[src/rtl/mac_feeder_if.sv]
// ---------------------------------------------------------------------------
// mac_feeder_if
//   Bundles every non-clock signal of the MAC feeder. This covers the FIFO
//   read side (A-row FIFOs and the B FIFO), the MAC-array side (clear, lane
//   enables and operands), and the pass control/status signals.
//
//   master : the feeder itself. It drives the pop strobes, MAC controls and
//            status, and consumes start, FIFO data and empty flags.
//   slave  : the surrounding system (FIFOs, MAC array, controller).
//
//   Lane i of the packed A/B buses sits at bits [i*DATA_WIDTH +: DATA_WIDTH].
// ---------------------------------------------------------------------------
interface mac_feeder_if #(
  parameter int DATA_WIDTH = 8,
  parameter int ROWS       = 8
);
  logic                       start;
  logic [ROWS-1:0]            rdempty_A;
  logic [ROWS*DATA_WIDTH-1:0] q_A;
  logic                       rdempty_B;
  logic [DATA_WIDTH-1:0]      q_B;
  logic [ROWS-1:0]            rdreq_A;
  logic                       rdreq_B;
  logic                       mac_clr;
  logic [ROWS-1:0]            mac_en;
  logic [ROWS*DATA_WIDTH-1:0] a_out;
  logic [ROWS*DATA_WIDTH-1:0] b_out;
  logic                       busy;
  logic                       done;
  logic                       underflow;

  modport master (
    input  start, rdempty_A, q_A, rdempty_B, q_B,
    output rdreq_A, rdreq_B, mac_clr, mac_en, a_out, b_out, busy, done, underflow
  );

  modport slave (
    output start, rdempty_A, q_A, rdempty_B, q_B,
    input  rdreq_A, rdreq_B, mac_clr, mac_en, a_out, b_out, busy, done, underflow
  );
endinterface

[src/rtl/mac_feeder.sv]
// ---------------------------------------------------------------------------
// mac_feeder
//   Streams one matrix-vector product A (ROWS x DEPTH) * B (DEPTH) out of
//   FIFOs into a row of ROWS MAC lanes. Row i is popped with a diagonal skew
//   of i cycles. B enters lane 0 directly and ripples down a register chain,
//   so that every lane sees A[i][k] and B[k] in the same cycle.
//
// Ports
//   clk    : single clock, rising edge
//   rst_n  : asynchronous active-low reset
//   bus    : mac_feeder_if.master
//            start             - request one pass (honoured only when idle)
//            rdempty_A/q_A     - A-row FIFO flags/data (non-show-ahead)
//            rdempty_B/q_B     - B FIFO flag/data (non-show-ahead)
//            rdreq_A/rdreq_B   - FIFO pop strobes
//            mac_clr           - accumulator clear pulse at pass start
//            mac_en            - per-lane accumulate enable
//            a_out/b_out       - per-lane operands
//            busy/done         - pass status, done is a one-cycle pulse
//            underflow         - sticky flag: a scheduled pop found its FIFO empty
// ---------------------------------------------------------------------------
module mac_feeder #(
  parameter int DATA_WIDTH = 8,
  parameter int ROWS       = 8,
  parameter int DEPTH      = 8
) (
  input  logic         clk,
  input  logic         rst_n,
  mac_feeder_if.master bus
);

  // Last value of the issue counter: row ROWS-1 issues its final pop here.
  localparam int LAST_T = DEPTH + ROWS - 2;
  localparam int T_W    = $clog2(DEPTH + ROWS);

  typedef enum logic [1:0] {
    IDLE  = 2'd0,
    RUN   = 2'd1,
    FLUSH = 2'd2,
    DONE  = 2'd3
  } state_t;

  state_t                          state_q, state_d;
  logic [T_W-1:0]                  t_q, t_d;
  logic                            underflow_q, underflow_d;
  logic                            busy_q, busy_d;
  logic                            done_q, done_d;
  logic                            mac_clr_q, mac_clr_d;
  logic [ROWS-1:0]                 mac_en_q, mac_en_d;
  // b_chain_q[j] feeds lane j+1; lane 0 takes q_B straight from the FIFO.
  logic [ROWS-2:0][DATA_WIDTH-1:0] b_chain_q, b_chain_d;

  logic [ROWS-1:0]                 sched_a, miss_a, rdreq_a;
  logic                            sched_b, miss_b, rdreq_b;

  // Pop schedule: fixed by the issue counter, never stalled. A pop that
  // lands on an empty FIFO is dropped and only recorded as underflow.
  always_comb begin
    sched_b = (state_q == RUN) && (int'(t_q) < DEPTH);
    for (int i = 0; i < ROWS; i++) begin
      sched_a[i] = (state_q == RUN) && (int'(t_q) >= i) && (int'(t_q) < i + DEPTH);
    end
    miss_a  = sched_a & bus.rdempty_A;
    miss_b  = sched_b & bus.rdempty_B;
    rdreq_a = sched_a & ~bus.rdempty_A;
    rdreq_b = sched_b & ~bus.rdempty_B;
  end

  // Next-state logic; status outputs are derived from the next state so
  // they come straight out of flops.
  always_comb begin
    state_d     = state_q;
    t_d         = t_q;
    underflow_d = underflow_q;

    if ((|miss_a) || miss_b) begin
      underflow_d = 1'b1;
    end

    case (state_q)
      IDLE: begin
        if (bus.start) begin
          state_d     = RUN;
          t_d         = '0;
          underflow_d = 1'b0;
        end
      end
      RUN: begin
        if (t_q == T_W'(LAST_T)) begin
          state_d = FLUSH;
        end else begin
          t_d = t_q + T_W'(1);
        end
      end
      FLUSH:   state_d = DONE;
      DONE:    state_d = IDLE;
      default: state_d = IDLE;
    endcase

    busy_d    = (state_d != IDLE);
    done_d    = (state_d == DONE);
    // t_d is zero in RUN only on the cycle a start is accepted.
    mac_clr_d = (state_d == RUN) && (t_d == '0);

    // FIFO data appears one cycle after the pop, so the enable trails the
    // (suppressed) pop strobe by one register.
    mac_en_d  = rdreq_a;

    b_chain_d[0] = bus.q_B;
    for (int j = 1; j < ROWS - 1; j++) begin
      b_chain_d[j] = b_chain_q[j-1];
    end
  end

  // ---- register stage: control, lane enables and B chain ----
  always_ff @(posedge clk or negedge rst_n) begin
    if (!rst_n) begin
      state_q     <= IDLE;
      t_q         <= '0;
      underflow_q <= 1'b0;
      busy_q      <= 1'b0;
      done_q      <= 1'b0;
      mac_clr_q   <= 1'b0;
      mac_en_q    <= '0;
      b_chain_q   <= '0;
    end else begin
      state_q     <= state_d;
      t_q         <= t_d;
      underflow_q <= underflow_d;
      busy_q      <= busy_d;
      done_q      <= done_d;
      mac_clr_q   <= mac_clr_d;
      mac_en_q    <= mac_en_d;
      b_chain_q   <= b_chain_d;
    end
  end

  assign bus.rdreq_A   = rdreq_a;
  assign bus.rdreq_B   = rdreq_b;
  assign bus.mac_clr   = mac_clr_q;
  assign bus.mac_en    = mac_en_q;
  assign bus.a_out     = bus.q_A;
  assign bus.b_out     = {b_chain_q, bus.q_B};
  assign bus.busy      = busy_q;
  assign bus.done      = done_q;
  assign bus.underflow = underflow_q;

endmodule

[src/flat_wrapper.sv]
// flat-port wrapper written by rule: the top's interface ports become plain ports
module mac_feeder_flat 
#(
  parameter int DATA_WIDTH = 8,
  parameter int ROWS       = 8,
  parameter int DEPTH      = 8
)
  (clk, rst_n, bus_start, bus_rdempty_A, bus_q_A, bus_rdempty_B, bus_q_B, bus_rdreq_A, bus_rdreq_B, bus_mac_clr, bus_mac_en, bus_a_out, bus_b_out, bus_busy, bus_done, bus_underflow);
  mac_feeder_if #(.DATA_WIDTH(DATA_WIDTH), .ROWS(ROWS)) bus_i ();
  input  logic clk;
  input  logic rst_n;
  input wire logic [$bits(bus_i.start)-1:0] bus_start;
  input wire logic [$bits(bus_i.rdempty_A)-1:0] bus_rdempty_A;
  input wire logic [$bits(bus_i.q_A)-1:0] bus_q_A;
  input wire logic [$bits(bus_i.rdempty_B)-1:0] bus_rdempty_B;
  input wire logic [$bits(bus_i.q_B)-1:0] bus_q_B;
  output wire logic [$bits(bus_i.rdreq_A)-1:0] bus_rdreq_A;
  output wire logic [$bits(bus_i.rdreq_B)-1:0] bus_rdreq_B;
  output wire logic [$bits(bus_i.mac_clr)-1:0] bus_mac_clr;
  output wire logic [$bits(bus_i.mac_en)-1:0] bus_mac_en;
  output wire logic [$bits(bus_i.a_out)-1:0] bus_a_out;
  output wire logic [$bits(bus_i.b_out)-1:0] bus_b_out;
  output wire logic [$bits(bus_i.busy)-1:0] bus_busy;
  output wire logic [$bits(bus_i.done)-1:0] bus_done;
  output wire logic [$bits(bus_i.underflow)-1:0] bus_underflow;
  assign bus_i.start = bus_start;
  assign bus_i.rdempty_A = bus_rdempty_A;
  assign bus_i.q_A = bus_q_A;
  assign bus_i.rdempty_B = bus_rdempty_B;
  assign bus_i.q_B = bus_q_B;
  assign bus_rdreq_A = bus_i.rdreq_A;
  assign bus_rdreq_B = bus_i.rdreq_B;
  assign bus_mac_clr = bus_i.mac_clr;
  assign bus_mac_en = bus_i.mac_en;
  assign bus_a_out = bus_i.a_out;
  assign bus_b_out = bus_i.b_out;
  assign bus_busy = bus_i.busy;
  assign bus_done = bus_i.done;
  assign bus_underflow = bus_i.underflow;
  mac_feeder #(.DATA_WIDTH(DATA_WIDTH), .ROWS(ROWS), .DEPTH(DEPTH)) u_core (.clk(clk), .rst_n(rst_n), .bus(bus_i));
endmodule
[config.mk]
export PLATFORM = ihp-sg13g2
export DESIGN_NAME = mac_feeder_flat
export DESIGN_NICKNAME = d
export VERILOG_FILES = /design/src/rtl/mac_feeder_if.sv /design/src/rtl/mac_feeder.sv /design/src/flat_wrapper.sv
export SDC_FILE = /design/constraint.sdc
export NUM_CORES = 1
export LEC_CHECK = 0
export ABC_AREA = 0
export BUFFER_PORTS_ARGS = -buffer_cell sg13g2_buf_2
export CORE_UTILIZATION = 44
export DETAILED_ROUTE_END_ITERATION = 12
export MAX_ROUTING_LAYER = Metal4
export PLACE_DENSITY = 0.88
export SKIP_LAST_GASP = 1
export SYNTH_ARGS = -nofsm -noshare
export SYNTH_HDL_FRONTEND = slang
export SYNTH_SLANG_ARGS = --single-unit
[constraint.sdc]
create_clock -name clk -period 2.24 [get_ports clk]
set_input_delay 0.224 -clock clk [delete_from_list [all_inputs] [get_ports clk]]
set_output_delay 0.224 -clock clk [all_outputs]
set_load 0.005 [all_outputs]
==> results.ini, run 1 <==
[cts]
clockBufferDepth=2
post-cts-setup-buffer-count=0
numClockSinks=74
cts_tree=built
numCtsBuffers=17
root_buffer=buf_4
insertion_delay_ps=330
h-tree-depth=4
path_clk_slew_ps=30
cts.repair.resized=0

[final_layout]
finalNetCount=388
multi_input_area_um2=713
syn2layout_area_growth_pct=20.2
final_cells=308
seqCellArea_um2=3630
drive_gt1_frac=0.406
nFillCells=536
n_antenna_cell=0

[floorplanning]
die_area_um2=20100
fp.coreArea_um2=10800
die_h_um=142
ios=233
initial_core_util=0.464
fp-row-count=27
die_w_um=142
taps=0

[detailed_routing]
route.vias.total=1780
wl_metal2_mm=4.92
wl_metal4_um=330
final_antenna_net_count=0
wl_per_cell_um=30.3
metal3_length_mm=4.07
post_drt_via_cell_ratio=5.78
wirelength_mm=9.32
drc=0
first_pass_iters=4
dr.first_iter.drc_count=195

[yosys]
synthesis.instances=232
synth_top_area_frac=0.722
synth-seq-cells=74
synth_seq_area_share=0.722
syn_nets=316
avgSynthCellArea_um2=21.6
ys_types=22
synth_area_um2=5020
synth_top_area_cell=dfrbpq_1
synth_area_leaders=dfrbpq_1, buf_1, nor3_1, xnor2_1, buf_8
ys_warn_count=1

[setup_path]
max_stage_delay_ps=260
crit_required_ps=2020
crit_chain=buf_1 -> nand3_1 -> xnor2_1 -> nor3_1 -> buf_2
startpoint_type=register
endpoint_kind=output pin
cpMaxStageDelayCell=dfrbpq_1
crit_arrival_ps=1320
crit_path_max_fanout=8
criticalPathCategory=register to output pin

[timing]
fin_crit_ps=1550
fanout_violations=1
timing.fmax_ghz=0.647
fin_crit_sh=0.690
finalHoldViolations=0
slew_headroom=0.900
maxSlewViolCount=0
rsz0062_at_grt=no
tns_ps=0
worst_slew_pin_slew_ps=252
setup_viol=0
finClkSkew_ps=3.23

[global_routing]
grt_max_degree=17
grt_pass1_vias=1854
grt_overflow=0
grt_usage=0.0860
grt_pass1_wl_mm=13.5
antenna_found_initial=0

[power_and_ir_drop]
vdd_drop_max_mv=5.97
p_leak_uw=0.353
pwr_density_cell_nw_per_um2=588

[job]
cap_violations=0

[min_path]
hp-class=input pin to register

[placed_design]
portBuffers=104
hpwl_mm=7.10
gp_congestion=0.686
place_inst=276

[outcome]
violations=fanout limit
status=finished with violations

power by group:
part	switching (µW)	internal, µW
clock	336	545
combinational	338	284
sequential	71.8	1970
total	746	2800
kinds of logic (layout without fill, tap and decap cells):
group | after synthesis | after routing | share of synthesized area
compound gates | 21 | 21 | 0.0437
xor+xnor | 7 | 7 | 0.0202
buf+inv | 86 | 162 | 0.136
flops | 74 | 74 | 0.722
simple gates | 44 | 44 | 0.0781
worst max-delay path: cells and delay by family (launching register included):
kind	cells	cell delay, ps
xor gates and xnor gates	1	150
buffers and inverters	2	300
DFF	1	260
and+or+nand+nor	2	310
area by class of cell:
type                       count  area share
inverter                       7     0.00632
clock inverter                 6     0.00542
multi-input combinational     72       0.118
sequential                    74       0.601
timing repair buffer         132       0.204
clock buffer                  17      0.0650
metal layers:
layer / global-route usage / up-vias / part of all wire
Metal5: - / - / 0
Metal1: - / 888 / -
Metal4: 0.00394 / 0 / 0.035
Metal3: 0.0921 / 76 / 0.44
Metal2: 0.160 / 816 / 0.53
cells in the final DEF (no fill, tap or decap), drive strengths merged:
cell	synthesis	final
a22oi	5	5
a21o	4	4
o21ai	5	5
a21oi	6	6
or2	3	3
dlygate4sd3	0	9
and4	1	1
nand3	6	6
nand2	7	7
a221oi	1	1
nor2b	2	2
inv	7	13
xnor2	7	7
nor3	13	13
dfrbpq	74	74
nor2	9	9
buf	79	140
nand2b	3	3
through the flow:
step                 util  total power (µW)  setup WS, ps  instance area [µm²]  hold slack [ps]
floorplan               -              2470          1340                 5020              200
global placement    0.504              2640          1090                 5460              194
detailed placement  0.504              2660          1040                 5460              194
CTS                 0.556              3560           692                 6010             9.60
global route        0.557              3700           552                 6030             12.3
finish              0.557              3550           693                 6030             38.1
worst paths after layout:
path | start | to | slack (ps) | depth (start not counted)
hold / removal | bus_rdempty_A[7] | u_core.bus.mac_en[7] | 40 | 2
hold reg to reg | u_core.bus.b_out[44] | u_core.bus.b_out[52] | 200 | 0
setup reg to reg | u_core.state_q[1] | u_core.bus.underflow | 1000 | 7
min in group asynchronous | rst_n | u_core.bus.mac_en[4] | 120 | 1
max in group asynchronous | rst_n | u_core.bus.b_out[13] | 1460 | 4
setup / recovery | u_core.t_q[0] | bus_rdreq_A[7] | 690 | 5
cell usage after synthesis:
cell type,number
a221oi_1,1
xnor2_1,7
nand2b_1,2
or2_1,3
inv_1,7
buf_2,2
dfrbpq_1,74
nor2b_1,2
nand2_1,7
nand3_1,6
a21oi_1,6
o21ai_1,5
and4_1,1
buf_8,4
nor2_1,8
buf_1,73
nor3_1,12
nor3_2,1
nor2_2,1
nand2b_2,1
a21o_1,4
a22oi_1,5
flip-flops by register name (all words and copies together), names as in the netlist:
register              count
u_core.bus.mac_en         8
u_core.t_q                4
u_core.bus.underflow      1
u_core.bus.mac_clr        1
u_core.bus.done           1
u_core.bus.busy           1
u_core.bus.b_out         56
u_core.state_q            2
timing repair:
action / CTS / global route
endpoints found under the setup margin: 0 / 0
hold buffers: 8 / 1
hold endpoints to repair: 8 / 1
No activity file was read; power rests on OpenSTA's default activity.
==> run 2, diff against run 1 <==
--- a/config.mk
+++ b/config.mk
@@ -7,10 +7,10 @@
 export LEC_CHECK = 0
 export ABC_AREA = 0
 export BUFFER_PORTS_ARGS = -buffer_cell sg13g2_buf_2
-export CORE_UTILIZATION = 44
+export CORE_UTILIZATION = 41
 export DETAILED_ROUTE_END_ITERATION = 12
 export MAX_ROUTING_LAYER = Metal4
-export PLACE_DENSITY = 0.88
+export PLACE_DENSITY = 0.83
 export SKIP_LAST_GASP = 1
 export SYNTH_ARGS = -nofsm -noshare
 export SYNTH_HDL_FRONTEND = slang
==> constraint.sdc (replaced) <==
create_clock -name clk -period 1.56 [get_ports clk]
set_input_delay 0.156 -clock clk [delete_from_list [all_inputs] [get_ports clk]]
set_output_delay 0.156 -clock clk [all_outputs]
set_load 0.005 [all_outputs]
==> run 2 against run 1 <==
Net effect: the run still ends with fanout limit unresolved; utilization decreased by 2.7 points; hold slack got worse by 20 ps; combinational power increased by 48%; final area increased by 2.2%; wire length increased by 4.9%; critical endpoint unchanged.
==> results.ini, run 2 (synthesis gave the netlist of run 1 again) <==
[timing]
fin_ws_ps=135  ; was 693 ps
rsz0062_at_grt=no  ; unchanged
setup_viol=0  ; unchanged
finClkSkew_ps=6.53  ; was 3.23 ps
fanout_violations=1  ; unchanged
tns_ps=0  ; unchanged
maxSlewViolCount=0  ; unchanged
finalHoldViolations=0  ; unchanged
fin_crit_sh=0.914
timing.fmax_ghz=0.702
fin_crit_ps=1430
slew_headroom=0.902  ; was 0.900
worst_slew_pin_slew_ps=246  ; was 252 ps

[cts]
post-cts-setup-buffer-count=0  ; unchanged
cts-hold-fix-buffers=16  ; was 8
numCtsBuffers=17  ; unchanged
path_clk_slew_ps=30  ; about the same
insertion_delay_ps=330  ; about the same
cts.repair.resized=0  ; unchanged
numClockSinks=74  ; unchanged
clockBufferDepth=2  ; unchanged
root_buffer=buf_4  ; unchanged
cts_tree=built  ; unchanged
h-tree-depth=4  ; unchanged

[detailed_routing]
first_pass_iters=4  ; unchanged
wl_metal4_um=240  ; was 330 µm
drc=0  ; unchanged
wirelength_mm=9.78  ; was 9.32 mm
final_antenna_net_count=0  ; unchanged
post_drt_via_cell_ratio=5.56  ; was 5.78
wl_metal2_mm=5.22  ; was 4.92 mm
metal3_length_mm=4.32  ; was 4.07 mm
highest_layer=Metal4  ; unchanged
route.vias.total=1756  ; was 1,780
dr.first_iter.drc_count=136  ; was 195
wl_per_cell_um=30.9  ; was 30.3 µm

[power_and_ir_drop]
p_seq_frac=0.572  ; was 0.576
comb_power_share=0.180  ; was 0.176
switchingPower_uw=1080  ; was 746 µW
vdd_drop_max_mv=6.87  ; was 5.97 mV
clkPwrFrac=0.248  ; was 0.249
p_leak_uw=0.396  ; was 0.353 µW
internal_power_uw=4030  ; was 2800 µW
swShare=0.212  ; was 0.210
pwr_density_cell_nw_per_um2=830  ; was 588 nW/µm²

[outcome]
status=finished with violations  ; unchanged
violations=fanout limit  ; unchanged

[global_routing]
grt_max_degree=17  ; unchanged
grt_overflow=0  ; unchanged
grt_pass1_vias=1856  ; was 1,854
grt_pass1_wl_mm=14.2  ; was 13.5 mm
antenna_found_initial=0  ; unchanged
grt_usage=0.0865  ; was 0.0860

[floorplanning]
initial_core_util=0.431  ; was 0.464
die_w_um=146  ; was 142 µm
fp.coreArea_um2=11600  ; was 10,800 µm²
fp-row-count=28  ; was 27
taps=0  ; unchanged
die_h_um=146  ; was 142 µm
die_area_um2=21200  ; was 20,100 µm²
ios=233  ; unchanged

[placed_design]
gp_congestion=0.701  ; was 0.686
place_ws_ps=476  ; was 1040 ps
portBuffers=104  ; unchanged
hpwl_mm=7.28  ; was 7.10 mm

[final_layout]
layout_common_cells=buf_2, dfrbpq_1, dlygate4sd3_1  ; was buf_2, dfrbpq_1, buf_1
nFillCells=595  ; was 536
largest_reg_flops=56  ; unchanged
final_common_cell=buf_2  ; unchanged
multi_input_area_um2=713  ; unchanged
seqCellArea_um2=3630  ; unchanged
drive_gt1_frac=0.402  ; was 0.406
n_antenna_cell=0  ; unchanged
syn2layout_area_growth_pct=22.8  ; was 20.2%
finalNetCount=396  ; was 388

[setup_path]
crit_arrival_ps=1270  ; was 1320 ps
crit_required_ps=1400  ; was 2020 ps
crit_path_max_fanout=8  ; unchanged
cpMaxStageDelayCell=dfrbpq_1  ; unchanged
endpoint_kind=output pin  ; unchanged
rrSetupSlack_ps=500  ; was 1000 ps
max_stage_delay_ps=200  ; was 260 ps
reg2regPathDepth=6  ; was 7
startpoint_type=register  ; unchanged
crit_chain=buf_1 -> nand3_1 -> xnor2_1 -> nor3_1 -> buf_2  ; unchanged
r2r_end=u_core.bus.underflow  ; unchanged
rr_startpoint=u_core.t_q[1]  ; was u_core.state_q[1]
criticalPathCategory=register to output pin  ; unchanged

[min_path]
whs_path_depth=2  ; unchanged
hold_path_end=u_core.bus.underflow  ; was u_core.bus.mac_en[7]
hp-class=input pin to register  ; unchanged
min-delay-start=bus_start  ; was bus_rdempty_A[7]

[job]
cap_violations=0  ; unchanged

run 2: routing by layer:
metal / vias to the layer above / global-route usage
Metal1: 903 / -
Metal2: 795 / 0.155
Metal3: 58 / 0.0966
Metal4: 0 / 0.00434
Metal5: - / -
run 2: final cells by class:
cell class,instances,share of cell area
Clock buffer,17,0.0636
Clock inverter,6,0.00530
Sequential cell,74,0.588
Timing Repair Buffer,140,0.221
Inverter,7,0.00618
Multi-Input combinational cell,72,0.116
run 2: power groups by stage:
stage          clock network [µW]  logic, µW  registers [µW]
6_report                     1270        919            2930
5_1_grt                      1380       1030            2940
4_1_cts                      1300        920            2930
3_5_place_dp                    0        881            2950
3_3_place_gp                    0        856            2930
2_1_floorplan                   0        613            2930
run 2: critical path, delay by kind of cell (launching register included):
| family | cells | cell delay, ps |
|---|---|---|
| XOR/XNOR | 1 | 150 |
| AND/OR/NAND/NOR | 2 | 310 |
| flip-flops | 1 | 200 |
| buffers and inverters | 2 | 290 |
run 2: how the worst max path moves through the flow:
stage,end,from,slack [ps],cells after the start
detailed placement,bus_rdreq_A[7],u_core.t_q[1],480,5
global route,bus_rdreq_A[7],u_core.t_q[1],30,5
global placement,bus_rdreq_A[7],u_core.t_q[1],520,5
CTS,bus_rdreq_A[7],u_core.t_q[1],130,5
floorplan,u_core.bus.underflow,u_core.state_q[1],660,7
finish,bus_rdreq_A[7],u_core.t_q[1],130,5
run 2: per-stage QoR:
step	std cells	total power [µW]	cell area, µm²	hold slack, ps	utilization
after floorplan	232	3540	5020	188	-
after global placement	276	3790	5460	193	0.470
after detailed placement	276	3830	5460	194	0.470
after CTS	315	5140	6150	2.73	0.529
after global routing	316	5350	6170	7.29	0.530
final	316	5120	6170	18.0	0.530
==> run 3, diff against run 2 <==
--- a/config.mk
+++ b/config.mk
@@ -7,10 +7,11 @@
 export LEC_CHECK = 0
 export ABC_AREA = 0
 export BUFFER_PORTS_ARGS = -buffer_cell sg13g2_buf_2
-export CORE_UTILIZATION = 41
+export CORE_UTILIZATION = 42
+export CTS_BUF_LIST = sg13g2_buf_4 sg13g2_buf_8
 export DETAILED_ROUTE_END_ITERATION = 12
 export MAX_ROUTING_LAYER = Metal4
-export PLACE_DENSITY = 0.83
+export PLACE_DENSITY = 0.85
 export SKIP_LAST_GASP = 1
 export SYNTH_ARGS = -nofsm -noshare
 export SYNTH_HDL_FRONTEND = slang
==> run 3 against run 2 <==
Net effect: maximum frequency is 0.71% higher; highest routed layer unchanged; cell count is 0.32% lower; the flow still finishes with violations (fanout limit); hold slack better by 1.6 ps; sequential share of layout area is 0.16 points higher; critical endpoint unchanged; die area is 1.8% lower; count of clock-buffer cells in the layout stayed put; clock power hardly changed; via count is 0.34% higher.
==> results.ini, run 3 (synthesis gave the netlist of run 1 again) <==
[timing]
finalHoldViolations=0  ; unchanged
maxSlewViolCount=0  ; unchanged
rsz0062_at_grt=no  ; unchanged
fin_crit_sh=0.907  ; was 0.914
worst_slew_pin_slew_ps=254  ; was 246 ps
fanout_violations=1  ; unchanged
finClkSkew_ps=2.42  ; was 6.53 ps
setup_viol=0  ; unchanged
tns_ps=0  ; unchanged
timing.fmax_ghz=0.706  ; was 0.702 GHz
fin_crit_ps=1420  ; was 1430 ps
slew_headroom=0.899  ; was 0.902
fin_ws_ps=145  ; was 135 ps

[cts]
post-cts-setup-buffer-count=0  ; unchanged
numCtsBuffers=17  ; unchanged
root_buffer=buf_4  ; unchanged
path_clk_slew_ps=30  ; about the same
numClockSinks=74  ; unchanged
cts-hold-fix-buffers=16  ; unchanged
clockBufferDepth=2  ; unchanged
cts.repair.resized=0  ; unchanged
h-tree-depth=4  ; unchanged
insertion_delay_ps=320  ; was 330 ps
cts_tree=built  ; unchanged

[power_and_ir_drop]
clkPwrFrac=0.248  ; about the same
p_seq_frac=0.575  ; was 0.572
p_total_uw=5090  ; was 5120 µW
p_leak_uw=0.387  ; was 0.396 µW
comb_power_share=0.177  ; was 0.180
swShare=0.209  ; was 0.212
switchingPower_uw=1060  ; was 1080 µW
internal_power_uw=4030  ; about the same
vdd_drop_max_mv=8.12  ; was 6.87 mV
pwr_density_cell_nw_per_um2=828  ; was 830 nW/µm²

[detailed_routing]
drc=0  ; unchanged
route.vias.total=1762  ; was 1,756
wl_metal2_mm=5.02  ; was 5.22 mm
wirelength_mm=9.60  ; was 9.78 mm
dr.first_iter.drc_count=99  ; was 136
first_pass_iters=6  ; was 4
wl_metal4_um=181  ; was 240 µm
final_antenna_net_count=0  ; unchanged
wl_per_cell_um=30.5  ; was 30.9 µm
metal3_length_mm=4.40  ; was 4.32 mm
post_drt_via_cell_ratio=5.59  ; was 5.56

[final_layout]
final_common_cell=buf_2  ; unchanged
layout_common_cells=buf_2, dfrbpq_1, buf_8, dlygate4sd3_1, buf_1  ; was buf_2, dfrbpq_1, dlygate4sd3_1
fin_area_um2=6150  ; was 6170 µm²
drive_gt1_frac=0.403  ; was 0.402
largest_reg_flops=56  ; unchanged
finalNetCount=395  ; was 396
syn2layout_area_growth_pct=22.5  ; was 22.8%
final_util=0.533  ; was 0.530
n_antenna_cell=0  ; unchanged
nFillCells=600  ; was 595

[setup_path]
endpoint_kind=output pin  ; unchanged
crit_path_max_fanout=8  ; unchanged
crit_required_ps=1400  ; about the same
criticalPathCategory=register to output pin  ; unchanged
rrSetupSlack_ps=470  ; was 500 ps
startpoint_type=register  ; unchanged
max_stage_delay_ps=200  ; about the same
cpMaxStageDelayCell=dfrbpq_1  ; unchanged
crit_arrival_ps=1260  ; was 1270 ps
crit_chain=buf_1 -> nand3_1 -> xnor2_1 -> nor3_1 -> buf_2  ; unchanged

[floorplanning]
taps=0  ; unchanged
fp-row-count=28  ; unchanged
die_w_um=144  ; was 146 µm
ios=233  ; unchanged
die_area_um2=20800  ; was 21,200 µm²
initial_core_util=0.435  ; was 0.431
fp.coreArea_um2=11500  ; was 11,600 µm²
die_h_um=144  ; was 146 µm

[placed_design]
gp_congestion=0.705  ; was 0.701
hpwl_mm=7.48  ; was 7.28 mm
place_area_um2=5460  ; unchanged
place_ws_ps=490  ; was 476 ps
portBuffers=104  ; unchanged

[global_routing]
antenna_found_initial=0  ; unchanged
grt_max_degree=17  ; unchanged
grt_pass1_vias=1982  ; was 1,856
grt_pass1_wl_mm=14.9  ; was 14.2 mm
grt_overflow=0  ; unchanged
grt_usage=0.0903  ; was 0.0865

[outcome]
violations=fanout limit  ; unchanged
status=finished with violations  ; unchanged

[job]
cap_violations=0  ; unchanged

[min_path]
hp-class=input pin to register  ; unchanged

run 3: per-layer routing:
layer,part of all wire,vias to the layer above,track usage
Metal1,-,905,-
Metal2,0.52,805,0.161
Metal3,0.46,52,0.103
Metal4,0.019,0,0.00285
Metal5,0,-,-
run 3: critical path: cells and delay by family, from the launching register on:
family	cells	cell delay, ps
AND/OR/NAND/NOR	2	300
XOR/XNOR	1	160
buffers and inverters	2	280
flip-flops	1	200
run 3: worst paths after layout:
kind,startpoint,end,cells past startpoint
setup / recovery,u_core.t_q[1],bus_rdreq_A[7],5
hold / removal,bus_start,u_core.bus.underflow,2
setup reg to reg,u_core.t_q[1],u_core.bus.underflow,6
hold reg to reg,u_core.bus.b_out[25],u_core.bus.b_out[33],0
max in group asynchronous,rst_n,u_core.bus.b_out[18],3
min in group asynchronous,rst_n,u_core.bus.b_out[56],1
run 3: cell type report:
cell class,instances,area (µm²),share of cell area
clock inverters,6,32.7,0.00531
repair buffers,139,1350,0.219
inverters,7,38.1,0.00620
multi-input cells,72,713,0.116
flip-flops and latches,74,3630,0.590
clock buffers,17,392,0.0637
run 3: through the flow:
stage / instances / hold slack (ps)
2_1_floorplan: 232 / 188
3_3_place_gp: 276 / 194
3_5_place_dp: 276 / 195
4_1_cts: 315 / 10.7
5_1_grt: 315 / 4.33
6_report: 315 / 19.6
run 3: power groups by stage:
stage | clock [µW] | sequential, µW | combinational (µW)
2_1_floorplan | 0 | 2930 | 613
3_3_place_gp | 0 | 2940 | 842
3_5_place_dp | 0 | 2950 | 877
4_1_cts | 1290 | 2930 | 905
5_1_grt | 1380 | 2950 | 1020
6_report | 1260 | 2930 | 903
